File: src/rtl/uart_tx_engine.sv
// uart_tx_engine
// ---------------------------------------------------------------------------
// UART transmit serializer. Pops bytes from the TX FIFO read port and shifts
// them onto the serial line as start bit, DATA_WIDTH data bits (LSB first),
// an optional parity bit and STOP_BITS stop bits. Single clock domain.
//
// Ports:
//   clk         in   clock (FIFO read clock)
//   rst         in   synchronous active-high reset
//   tx_en       in   allows new frames to start; a running frame always ends
//   fifo_empty  in   FIFO empty flag
//   fifo_rd_en  out  one-cycle FIFO read strobe per byte
//   fifo_rdata  in   FIFO read data, valid the cycle after fifo_rd_en
//   tx          out  serial line, idles high
//   busy        out  high while a frame is being fetched or sent
//   tx_done     out  one-cycle pulse on the last stop-bit cycle
//
// All outputs are registered from the current state, so they trail the
// internal state by one clock. The byte itself comes back from the FIFO one
// cycle after the registered strobe, which lands on the first START cycle;
// that is where the shift register and parity are loaded.
// ---------------------------------------------------------------------------
module uart_tx_engine #(
  parameter int DATA_WIDTH   = 8,
  parameter int CLKS_PER_BIT = 16,
  parameter int PARITY_EN    = 0,
  parameter int PARITY_ODD   = 0,
  parameter int STOP_BITS    = 1
) (
  input  logic                  clk,
  input  logic                  rst,
  input  logic                  tx_en,
  input  logic                  fifo_empty,
  output logic                  fifo_rd_en,
  input  logic [DATA_WIDTH-1:0] fifo_rdata,
  output logic                  tx,
  output logic                  busy,
  output logic                  tx_done
);

  localparam int BAUD_W = $clog2(CLKS_PER_BIT);
  localparam int BIT_W  = (DATA_WIDTH > 1) ? $clog2(DATA_WIDTH) : 1;

  localparam logic [BAUD_W-1:0] BAUD_LAST = BAUD_W'(CLKS_PER_BIT - 1);
  localparam logic [BIT_W-1:0]  DATA_LAST = BIT_W'(DATA_WIDTH - 1);
  localparam logic [BIT_W-1:0]  STOP_LAST = BIT_W'(STOP_BITS - 1);
  localparam logic              PAR_ODD   = (PARITY_ODD != 0);

  localparam logic [2:0] S_IDLE   = 3'd0;
  localparam logic [2:0] S_FETCH  = 3'd1;
  localparam logic [2:0] S_LOAD   = 3'd2;
  localparam logic [2:0] S_START  = 3'd3;
  localparam logic [2:0] S_DATA   = 3'd4;
  localparam logic [2:0] S_PARITY = 3'd5;
  localparam logic [2:0] S_STOP   = 3'd6;

  logic [2:0]            r_state;
  logic [2:0]            w_state_next;
  logic [BAUD_W-1:0]     r_baud;
  logic [BIT_W-1:0]      r_bit;
  logic [DATA_WIDTH-1:0] r_shift;
  logic                  r_parity;
  logic                  r_tx;
  logic                  r_rd_en;
  logic                  r_busy;
  logic                  r_done;

  logic w_go;
  logic w_baud_last;
  logic w_data_last;
  logic w_stop_last;
  logic w_timed;

  assign w_go        = tx_en && !fifo_empty;
  assign w_baud_last = (r_baud == BAUD_LAST);
  assign w_data_last = w_baud_last && (r_bit == DATA_LAST);
  // Stop phase reuses the bit counter to count stop bits.
  assign w_stop_last = w_baud_last && (r_bit == STOP_LAST);
  assign w_timed     = (r_state == S_START) || (r_state == S_DATA) ||
                       (r_state == S_PARITY) || (r_state == S_STOP);

  always_comb begin
    w_state_next = r_state;
    case (r_state)
      S_IDLE:   if (w_go) w_state_next = S_FETCH;
      S_FETCH:  w_state_next = S_LOAD;
      S_LOAD:   w_state_next = S_START;
      S_START:  if (w_baud_last) w_state_next = S_DATA;
      S_DATA:   if (w_data_last) w_state_next = (PARITY_EN != 0) ? S_PARITY : S_STOP;
      S_PARITY: if (w_baud_last) w_state_next = S_STOP;
      S_STOP:   if (w_stop_last) w_state_next = w_go ? S_FETCH : S_IDLE;
      default:  w_state_next = S_IDLE;
    endcase
  end

  always_ff @(posedge clk) begin
    if (rst) begin
      r_state  <= S_IDLE;
      r_baud   <= '0;
      r_bit    <= '0;
      r_shift  <= '0;
      r_parity <= 1'b0;
      r_tx     <= 1'b1;
      r_rd_en  <= 1'b0;
      r_busy   <= 1'b0;
      r_done   <= 1'b0;
    end else begin
      r_state <= w_state_next;

      if ((w_state_next != r_state) || w_baud_last)
        r_baud <= '0;
      else if (w_timed)
        r_baud <= r_baud + BAUD_W'(1);

      if (w_state_next != r_state)
        r_bit <= '0;
      else if (w_baud_last && ((r_state == S_DATA) || (r_state == S_STOP)))
        r_bit <= r_bit + BIT_W'(1);

      // Read data returns on the first START cycle; this is the only place
      // fifo_rdata is looked at, so later changes cannot disturb the frame.
      if ((r_state == S_START) && (r_baud == '0)) begin
        r_shift  <= fifo_rdata;
        r_parity <= (^fifo_rdata) ^ PAR_ODD;
      end else if ((r_state == S_DATA) && w_baud_last) begin
        r_shift <= r_shift >> 1;
      end

      case (r_state)
        S_START:  r_tx <= 1'b0;
        S_DATA:   r_tx <= r_shift[0];
        S_PARITY: r_tx <= r_parity;
        default:  r_tx <= 1'b1;
      endcase

      r_rd_en <= (r_state == S_FETCH);
      r_busy  <= (r_state != S_IDLE);
      r_done  <= (r_state == S_STOP) && w_stop_last;
    end
  end

  assign tx         = r_tx;
  assign fifo_rd_en = r_rd_en;
  assign busy       = r_busy;
  assign tx_done    = r_done;

endmodule

File: config.mk
export PLATFORM = ihp-sg13g2
export DESIGN_NAME = uart_tx_engine
export DESIGN_NICKNAME = d
export VERILOG_FILES = /design/src/rtl/uart_tx_engine.sv
export SDC_FILE = /design/constraint.sdc
export NUM_CORES = 1
export LEC_CHECK = 0
export ABC_AREA = 1
export BUFFER_PORTS_ARGS = -buffer_cell sg13g2_buf_2
export CORE_MARGIN = 30
export CORE_UTILIZATION = 47
export DETAILED_ROUTE_END_ITERATION = 12
export GPL_ROUTABILITY_DRIVEN = 0
export MAX_ROUTING_LAYER = Metal4
export PLACE_DENSITY = 0.68
export RECOVER_POWER = 100
export SLEW_MARGIN = 15
export SYNTH_ARGS = -nofsm -noshare
export SYNTH_HDL_FRONTEND = slang
export SYNTH_SLANG_ARGS = --single-unit
File: constraint.sdc
create_clock -name clk -period 1.5 [get_ports clk]
set_input_delay 0.225 -clock clk [delete_from_list [all_inputs] [get_ports clk]]
set_output_delay 0.225 -clock clk [all_outputs]
set_load 0.1 [all_outputs]
==> impl_metrics.ini, run 1 <==
[logic_synthesis]
yosysWarningCount = 1
synth_cell_type_count = 23
synth_top_area_frac = 0.480
syn_avg_cell_area_um2 = 15.1
syn_inst = 155
synth_area_um2 = 2350
yosys.area.top_type = dfrbpq_1
ys_ff_latch = 23
seq_area_frac_synth = 0.480
synth_area_leaders = dfrbpq_1 48%, nand2_1 6.8%, xnor2_1 6.2%
synth_flop_cell = dfrbpq_1

[die]
taps = 0
rows = 18
core_area_um2 = 4770
die_area_um2 = 17100
dieHeight_um = 131
die_w_um = 131
io_pins = 16
initial_utilization = 0.492

[route]
wl_metal2_um = 2170
routed_wl_um = 3620
num_vias = 1032
wl_metal3_um = 1410
drt_iter0_drc = 42
routedWlPerCell_um = 18.1
viasPerCell = 5.16
drtAntennaViolNets = 0
top_layer = Metal4
drc = 0
dr.pass1.iters = 4
wl_metal4_um = 48

[clock_tree]
clock_sinks = 23
clock_latency_ns = 0.19
cts_buffers = 5
clock_path_buffers = 2
cts_resized = 0
cts_setup_buffers = 0
clkTransAtPathRegs_ns = 0.04
cts-root-buf = buf_4
cts_hold_buf = 0
cts_tree = done
htree_levels = 2

[critical_path]
timing.rr.start = r_baud[1]
critPathMaxFanout = 8
max_stage_delay_ns = 0.25
r2r_slack_ns = 0.15
cp_slowest_cell = dfrbpq_1
end_kind = flop
startpoint_type = flop
reg2reg_to = r_shift[0]
path_common_cell = nor2_1
crit_type = reg2reg
crit_chain = nand2_2 > nor2_2 > buf_1 > nand2_1 > inv_1 > nor2_1 > a221oi_1 > nor2_1
arrival_ns = 1.43
cp_data_required_time_ns = 1.58
reg2reg_depth = 8

[sta]
rsz0062_at_grt = false
setup_viol = 0
finalSetupTns_ns = 0
slew_violations = 0
setup_slack_ns = 0.148
hold_viol = 0
max_freq_mhz = 740
final.min_clock_period_ns = 1.35
skew_ns = 0.00214
drv_fanout = 0
maxSlewHeadroom = 0.830
worst_pin_slew_ns = 0.425
finalCritPeriodShare = 0.901

[grt]
grt_pass1_vias = 1099
grt_start_max_net_pins = 9
grt_pass1_wl_um = 6100
overflow = 0
grt_antenna_before_repair = 0
grt_util_all_layers = 0.0427

[place]
portBuffers = 15
pre_cts_ws_ns = 0.163
dp_hpwl_um = 2960

[min_path]
hp-class = in2reg
hold_end = fifo_rd_en
holdPathStages = 2
hp-start = rst

[pwr]
leakagePower_nw = 135
ir_drop_mv = 3.31
pwr_density_cell_nw_per_um2 = 449

[run_status]
status = finished clean

[cells_and_area]
drive_above_1_share = 0.140
areaGrowthSynthToFinish_pct = 14.8
final_net_count = 213
n_antenna_cell = 0

[job]
drv_cap = 0
-- cell usage in the layout (no fill, tap or decap) --
master and n:
inv_1 14, nor2_2 3, a21oi_1 15, xnor2_1 10, buf_1 9, nor3_2 1
dfrbpq_1 23, nand2_2 7, nor2b_1 9, inv_2 1, a22oi_1 7, nor3_1 8
buf_2 11, nor2_1 16, o21ai_1 2, nand2b_1 2, nand2_1 23, nand3_1 6
nand3b_1 2, a221oi_1 2, buf_4 5, xor2_1 1, tiehi 23
-- Yosys cell counts (all sizes together), types with 3 or more instances --
cell / count
a22oi: 7
nand2: 30
inv: 14
nor2: 19
dfrbpq: 23
xnor2: 10
nor2b: 9
a21oi: 15
buf: 3
nand3: 6
nor3: 9
-- where the power goes --
group / internal (W) / switching [W]
sequential: 0.000840 / 0.00000702
combinational: 0.0000404 / 0.0000718
clock: 0.000125 / 0.000125
-- per-stage QoR --
step,hold WS (ns),utilization,instance area (µm²),instances,total power [W]
5_1_grt,0.207,0.565,2690,200,0.00126
6_report,0.208,0.565,2690,200,0.00121
4_1_cts,0.206,0.570,2720,200,0.00122
3_5_place_dp,0.300,0.554,2640,194,0.000972
2_1_floorplan,0.277,-,2510,177,0.000941
3_3_place_gp,0.296,0.554,2640,194,0.000971
-- worst max-delay path: cells and delay by family (launching register included) --
kind / cells / cell delay, ns
DFF: 1 / 0.25
and+or+nand+nor: 5 / 0.51
AOI/OAI and AO/OA: 1 / 0.16
buffers and inverters: 2 / 0.33
-- sequential cells by signal, indices dropped and copies added (netlist names) --
| name | flops |
|---|---|
| r_shift | 8 |
| busy | 1 |
| r_parity | 1 |
| tx_done | 1 |
| fifo_rd_en | 1 |
| r_state | 3 |
| tx | 1 |
| r_bit | 3 |
| r_baud | 4 |
-- worst max-delay path by stage --
| stage | from | depth (start not counted) | slack (ns) | endpoint |
|---|---|---|---|---|
| finish | r_baud[1] | 8 | 0.15 | r_shift[0] |
| global route | r_baud[1] | 8 | 0.006 | r_shift[0] |
| CTS | r_baud[1] | 10 | 0.14 | r_baud[2] |
| detailed placement | r_baud[1] | 10 | 0.16 | r_baud[2] |
| global placement | r_baud[1] | 9 | 0.20 | r_baud[2] |
| floorplan | r_baud[1] | 11 | 0.41 | r_baud[0] |
-- routing by layer --
metal	up-vias	GRT usage
Metal3	16	0.0463
Metal1	596	-
Metal5	-	-
Metal4	0	0
Metal2	420	0.0808
-- cells by family (layout without fill, tap and decap cells) --
logic type	count (synthesis)	in the layout	share of synthesized area
other	1	23	0.00309
buffers and inverters	17	40	0.0526
AO/OA/AOI/OAI	26	26	0.110
XOR/XNOR	11	11	0.0680
AND/OR/NAND/NOR	77	77	0.286
flip-flops	23	23	0.480
-- area by class of cell --
class	instances	area [µm²]
Fill cell	293	2070
Sequential cell	23	1130
Multi-Input combinational cell	114	1080
Tie cell	23	167
Timing Repair Buffer	20	165
Inverter	14	78.0
Clock buffer	5	72.6
Clock inverter	1	5.44
Power figures use the tool's default switching activity.
==> run 2, diff against run 1 <==
ABC_AREA = not set   (was 1)
PLACE_DENSITY = 0.67   (was 0.68)
==> impl_metrics.ini, run 2 <==
[logic_synthesis]
synth_cell_type_count = 32
syn_inst = 153
yosysWarningCount = 1
yosys.area.top_type = dfrbpq_1
post-synth-top-count-cell = dfrbpq_1
synth_flop_cell = dfrbpq_1
syn_avg_cell_area_um2 = 16.0
synth_area_um2 = 2450
ys_ff_latch = 23
seq_area_frac_synth = 0.461
synth_top_area_frac = 0.461
synth_area_leaders = dfrbpq_1 46%, a21oi_1 6.3%, xnor2_1 5.9%
synth_common_cells = 23 x dfrbpq_1, 17 x a21oi_1, 13 x nand3_1

[cells_and_area]
drive_above_1_share = 0.0923
largest_reg_flops = 8
num-fill-cells = 305
final_cell_mix = 23 x dfrbpq_1, 23 x tiehi, 18 x a21oi_1, 13 x nand3_1, 12 x buf_1
final_cells = 195
n_antenna_cell = 0
final_net_count = 208
fin_util = 0.536
top_regs = r_shift: 8 flops, r_baud: 4 flops
areaGrowthSynthToFinish_pct = 12.5
top_register = r_shift

[clock_tree]
cts_setup_buffers = 0
cts_resized = 0
clock_path_buffers = 2
cts-root-buf = buf_4
cts_buffers = 5
clkTransAtPathRegs_ns = 0.05
htree_levels = 2
clock_latency_ns = 0.19
cts_tree = done
cts_hold_buf = 0
clock_sinks = 23

[grt]
grt_pass1_wl_um = 6920
overflow = 0
grt_antenna_before_repair = 0
grt_pass1_vias = 1191
grt_start_max_net_pins = 9
grt_util_all_layers = 0.0485

[critical_path]
crit_chain = nand4_1 > a221oi_1 > nor4_1
cp_slowest_cell = a221oi_1
critPathTopFamily = simple AND/OR/NAND/NOR gates
crit_type = reg2reg
reg2reg_depth = 3
arrival_ns = 1.29
max_stage_delay_ns = 0.38
reg2reg_to = r_bit[0]
r2r_slack_ns = 0.27
critPathMaxFanout = 7
startpoint_type = flop
cp_data_required_time_ns = 1.56
critPathLaunch = r_baud[1]
cp.depth = 3
end_kind = flop
cp.buffers_inverters = 0
timing.rr.start = r_baud[1]

[pwr]
ir_drop_mv = 3.70
pwr_density_cell_nw_per_um2 = 438
leakagePower_nw = 157

[sta]
timing.hold.ws_ns = 0.212
drv_fanout = 0
skew_ns = 0.00619
slew_violations = 0
finalCritPeriodShare = 0.817
maxSlewHeadroom = 0.831
final.min_clock_period_ns = 1.23
rsz0062_at_grt = false
max_freq_mhz = 816
setup_viol = 0
worst_pin_slew_ns = 0.423
finalSetupTns_ns = 0
hold_viol = 0

[route]
drc = 0
wl_metal2_um = 2370
routedWlPerCell_um = 21.6
drtAntennaViolNets = 0
viasPerCell = 5.96
drt_iter0_drc = 83
num_vias = 1163
wl_metal4_um = 127
routed_wl_um = 4210
dr.pass1.iters = 4
wl_metal3_um = 1710

[die]
rows = 19
core_area_um2 = 5140
io_pins = 16
die_area_um2 = 17500
initial_utilization = 0.476
die_w_um = 132
dieHeight_um = 132
taps = 0

[place]
dp_hpwl_um = 3310
portBuffers = 15
place_inst = 189

[run_status]
status = finished clean

[min_path]
hp-start = rst
hold_end = busy
hp-class = in2reg
holdPathStages = 2

[job]
drv_cap = 0
## run 2: cell types whose count changed after synthesis, moves of 4 or more
cell	delta
nand4_1	+6
nand2_1	-13
inv_1	-4
o21ai_1	+9
nand2_2	-8
nand3_1	+7
nor2_1	-9
nor2b_1	-5
## run 2: worst max-delay path by stage
stage	to
2_1_floorplan	r_shift[3]
3_3_place_gp	r_bit[0]
3_5_place_dp	r_bit[0]
4_1_cts	r_bit[0]
5_1_grt	r_baud[3]
6_report	r_bit[0]
## run 2: final cells by class
cell class / instances / area, µm² / area share
sequential: 23 / 1130 / 0.410
timing repair buffer: 23 / 187 / 0.0679
tie: 23 / 167 / 0.0607
multi-input combinational: 113 / 1150 / 0.420
clock buffer: 5 / 72.6 / 0.0264
clock inverter: 1 / 5.44 / 0.00198
inverter: 7 / 38.1 / 0.0139
## run 2: power by group
part	internal [W]	switching, W	total (W)
Combinational	0.0000352	0.0000632	0.0000984
Sequential	0.000839	0.00000697	0.000846
Clock	0.000125	0.000135	0.000260
Total	0.000999	0.000205	0.00120
## run 2: metal layers
| metal | track usage | vias up | share of wire |
|---|---|---|---|
| Metal1 | - | 621 | - |
| Metal5 | - | - | 0 |
| Metal2 | 0.0916 | 520 | 0.56 |
| Metal3 | 0.0525 | 22 | 0.41 |
| Metal4 | 0.000262 | 0 | 0.030 |
## run 2: cells by family after synthesis
| group | count (synthesis) | share of synthesized area |
|---|---|---|
| simple gates | 61 | 0.237 |
| flops | 23 | 0.461 |
| buf+inv | 16 | 0.0608 |
| other cells | 1 | 0.00297 |
| mux | 1 | 0.00742 |
| compound gates | 37 | 0.148 |
| xor+xnor | 14 | 0.0831 |
## run 2: metrics by stage
stage	setup slack, ns	total power (W)	cell area [µm²]
after floorplan	0.464	0.000928	2610
after global placement	0.282	0.000954	2690
after detailed placement	0.291	0.000956	2690
after CTS	0.276	0.00122	2770
after global routing	0.167	0.00125	2750
final	0.274	0.00120	2750
==> run 3, diff against run 2 <==
PLACE_DENSITY = 0.7   (was 0.67)
clock period = 1.1 ns   (was 1.5 ns; I/O delays follow)
==> impl_metrics.ini, run 3 (same netlist as run 2, synthesis figures left out) <==
[route]
wl_metal4_um = 100
num_vias = 1196
drtAntennaViolNets = 0
dr.pass1.iters = 4
viasPerCell = 5.86
drc = 0
drt_iter0_drc = 41
routed_wl_um = 4300
wl_metal3_um = 1830
routedWlPerCell_um = 21.1
wl_metal2_um = 2370
top_layer = Metal4

[place]
place_inst = 196
portBuffers = 15
place_area_um2 = 2760
dp_hpwl_um = 3390

[critical_path]
cp_data_required_time_ns = 1.16
reg2reg_to = r_bit[1]
timing.rr.start = r_baud[2]
end_kind = flop
startpoint_type = flop
critPathMaxFanout = 7
arrival_ns = 1.10
crit_type = reg2reg
critPathLaunch = r_baud[2]
r2r_slack_ns = 0.06
reg2reg_depth = 5

[min_path]
hp-class = in2reg
hp-start = rst
hold_end = r_shift[5]
holdPathStages = 2

[sta]
setup_viol = 0
drv_fanout = 0
final.min_clock_period_ns = 1.04
skew_ns = 0.00244
finalCritPeriodShare = 0.948
worst_pin_slew_ns = 0.423
max_freq_mhz = 959
hold_viol = 0
slew_violations = 0
maxSlewHeadroom = 0.831

[cells_and_area]
fin_util = 0.560
final_area_um2 = 2870
num-fill-cells = 292
final_net_count = 217
areaGrowthSynthToFinish_pct = 17.5
final_cell_mix = 23 x tiehi, 18 x dfrbpq_1, 17 x a21oi_1, 17 x buf_1
multi_input_comb_area_um2 = 1170
drive_above_1_share = 0.157
n_antenna_cell = 0
top_regs = r_shift: 8 flops, r_baud: 4 flops
top_register = r_shift
final_common_cell = tiehi
largest_reg_flops = 8
final_cells = 204
regArea_um2 = 1140

[grt]
grt_util_all_layers = 0.0493
overflow = 0
grt_start_max_net_pins = 9
grt_pass1_wl_um = 7060
grt_antenna_before_repair = 0
grt_pass1_vias = 1238

[die]
die_area_um2 = 17500
io_pins = 16
core_area_um2 = 5140
dieHeight_um = 132
rows = 19
taps = 0
initial_utilization = 0.476
die_w_um = 132

[clock_tree]
clkTransAtPathRegs_ns = 0.04
cts-root-buf = buf_4
cts_buffers = 5
clock_sinks = 23
clock_latency_ns = 0.19
cts_tree = done
htree_levels = 2
cts_hold_buf = 0
clock_path_buffers = 2

[job]
drv_cap = 0

[pwr]
ir_drop_mv = 5.05
pwr_density_cell_nw_per_um2 = 571
leakagePower_nw = 153

[run_status]
status = finished clean
## run 3: cell types whose count changed in the layout (fill, tap and decap cells not counted), sizes merged
cell,previous run,this run
buf,28,37
## run 3: area by class of cell
type / instances / area share
repair buffers: 32 / 0.0972
multi-input cells: 113 / 0.408
tie cells: 23 / 0.0581
clock buffers: 5 / 0.0253
inverters: 7 / 0.0139
clock inverters: 1 / 0.00189
flip-flops and latches: 23 / 0.395
## run 3: critical path, stage by stage (launching register included)
cell      delay, ns
dfrbpq_1       0.24
and4_1         0.20
buf_4          0.13
nand3_1        0.11
xor2_1         0.13
nor3_1         0.09
## run 3: power by group
part	switching, W	internal, W
Clock	0.000174	0.000170
Sequential	0.0000103	0.00115
Combinational	0.0000883	0.0000516
Total	0.000273	0.00137
## run 3: per-stage QoR
stage,worst slack (ns),hold WS [ns],power (W),setup TNS [ns]
floorplan,0.0637,0.269,0.00127,0
global placement,0.0412,0.282,0.00130,0
detailed placement,-0.0129,0.285,0.00131,-0.0174
CTS,0.0166,0.143,0.00165,0
global route,-0.00477,0.138,0.00171,-0.00938
finish,0.0575,0.140,0.00164,0
## run 3: repair_timing
action,in CTS,in global routing
gates resized for setup,1,10
setup buffers,0,2
pin swaps,0,3
endpoints found under the setup margin,2,15
## run 3: worst max-delay path by stage
| stage | end | slack, ns | cells past startpoint |
|---|---|---|---|
| final | r_bit[1] | 0.06 | 5 |
| after global placement | r_state[2] | 0.04 | 5 |
| after detailed placement | r_bit[0] | -0.01 | 5 |
| after CTS | r_bit[0] | 0.02 | 5 |
| after floorplan | r_shift[3] | 0.06 | 6 |
| after global routing | r_shift[2] | -0.005 | 6 |
## run 3: routing by layer
layer	vias up	GRT usage
Metal4	0	0
Metal1	639	-
Metal3	32	0.0537
Metal2	525	0.0929
Metal5	-	-
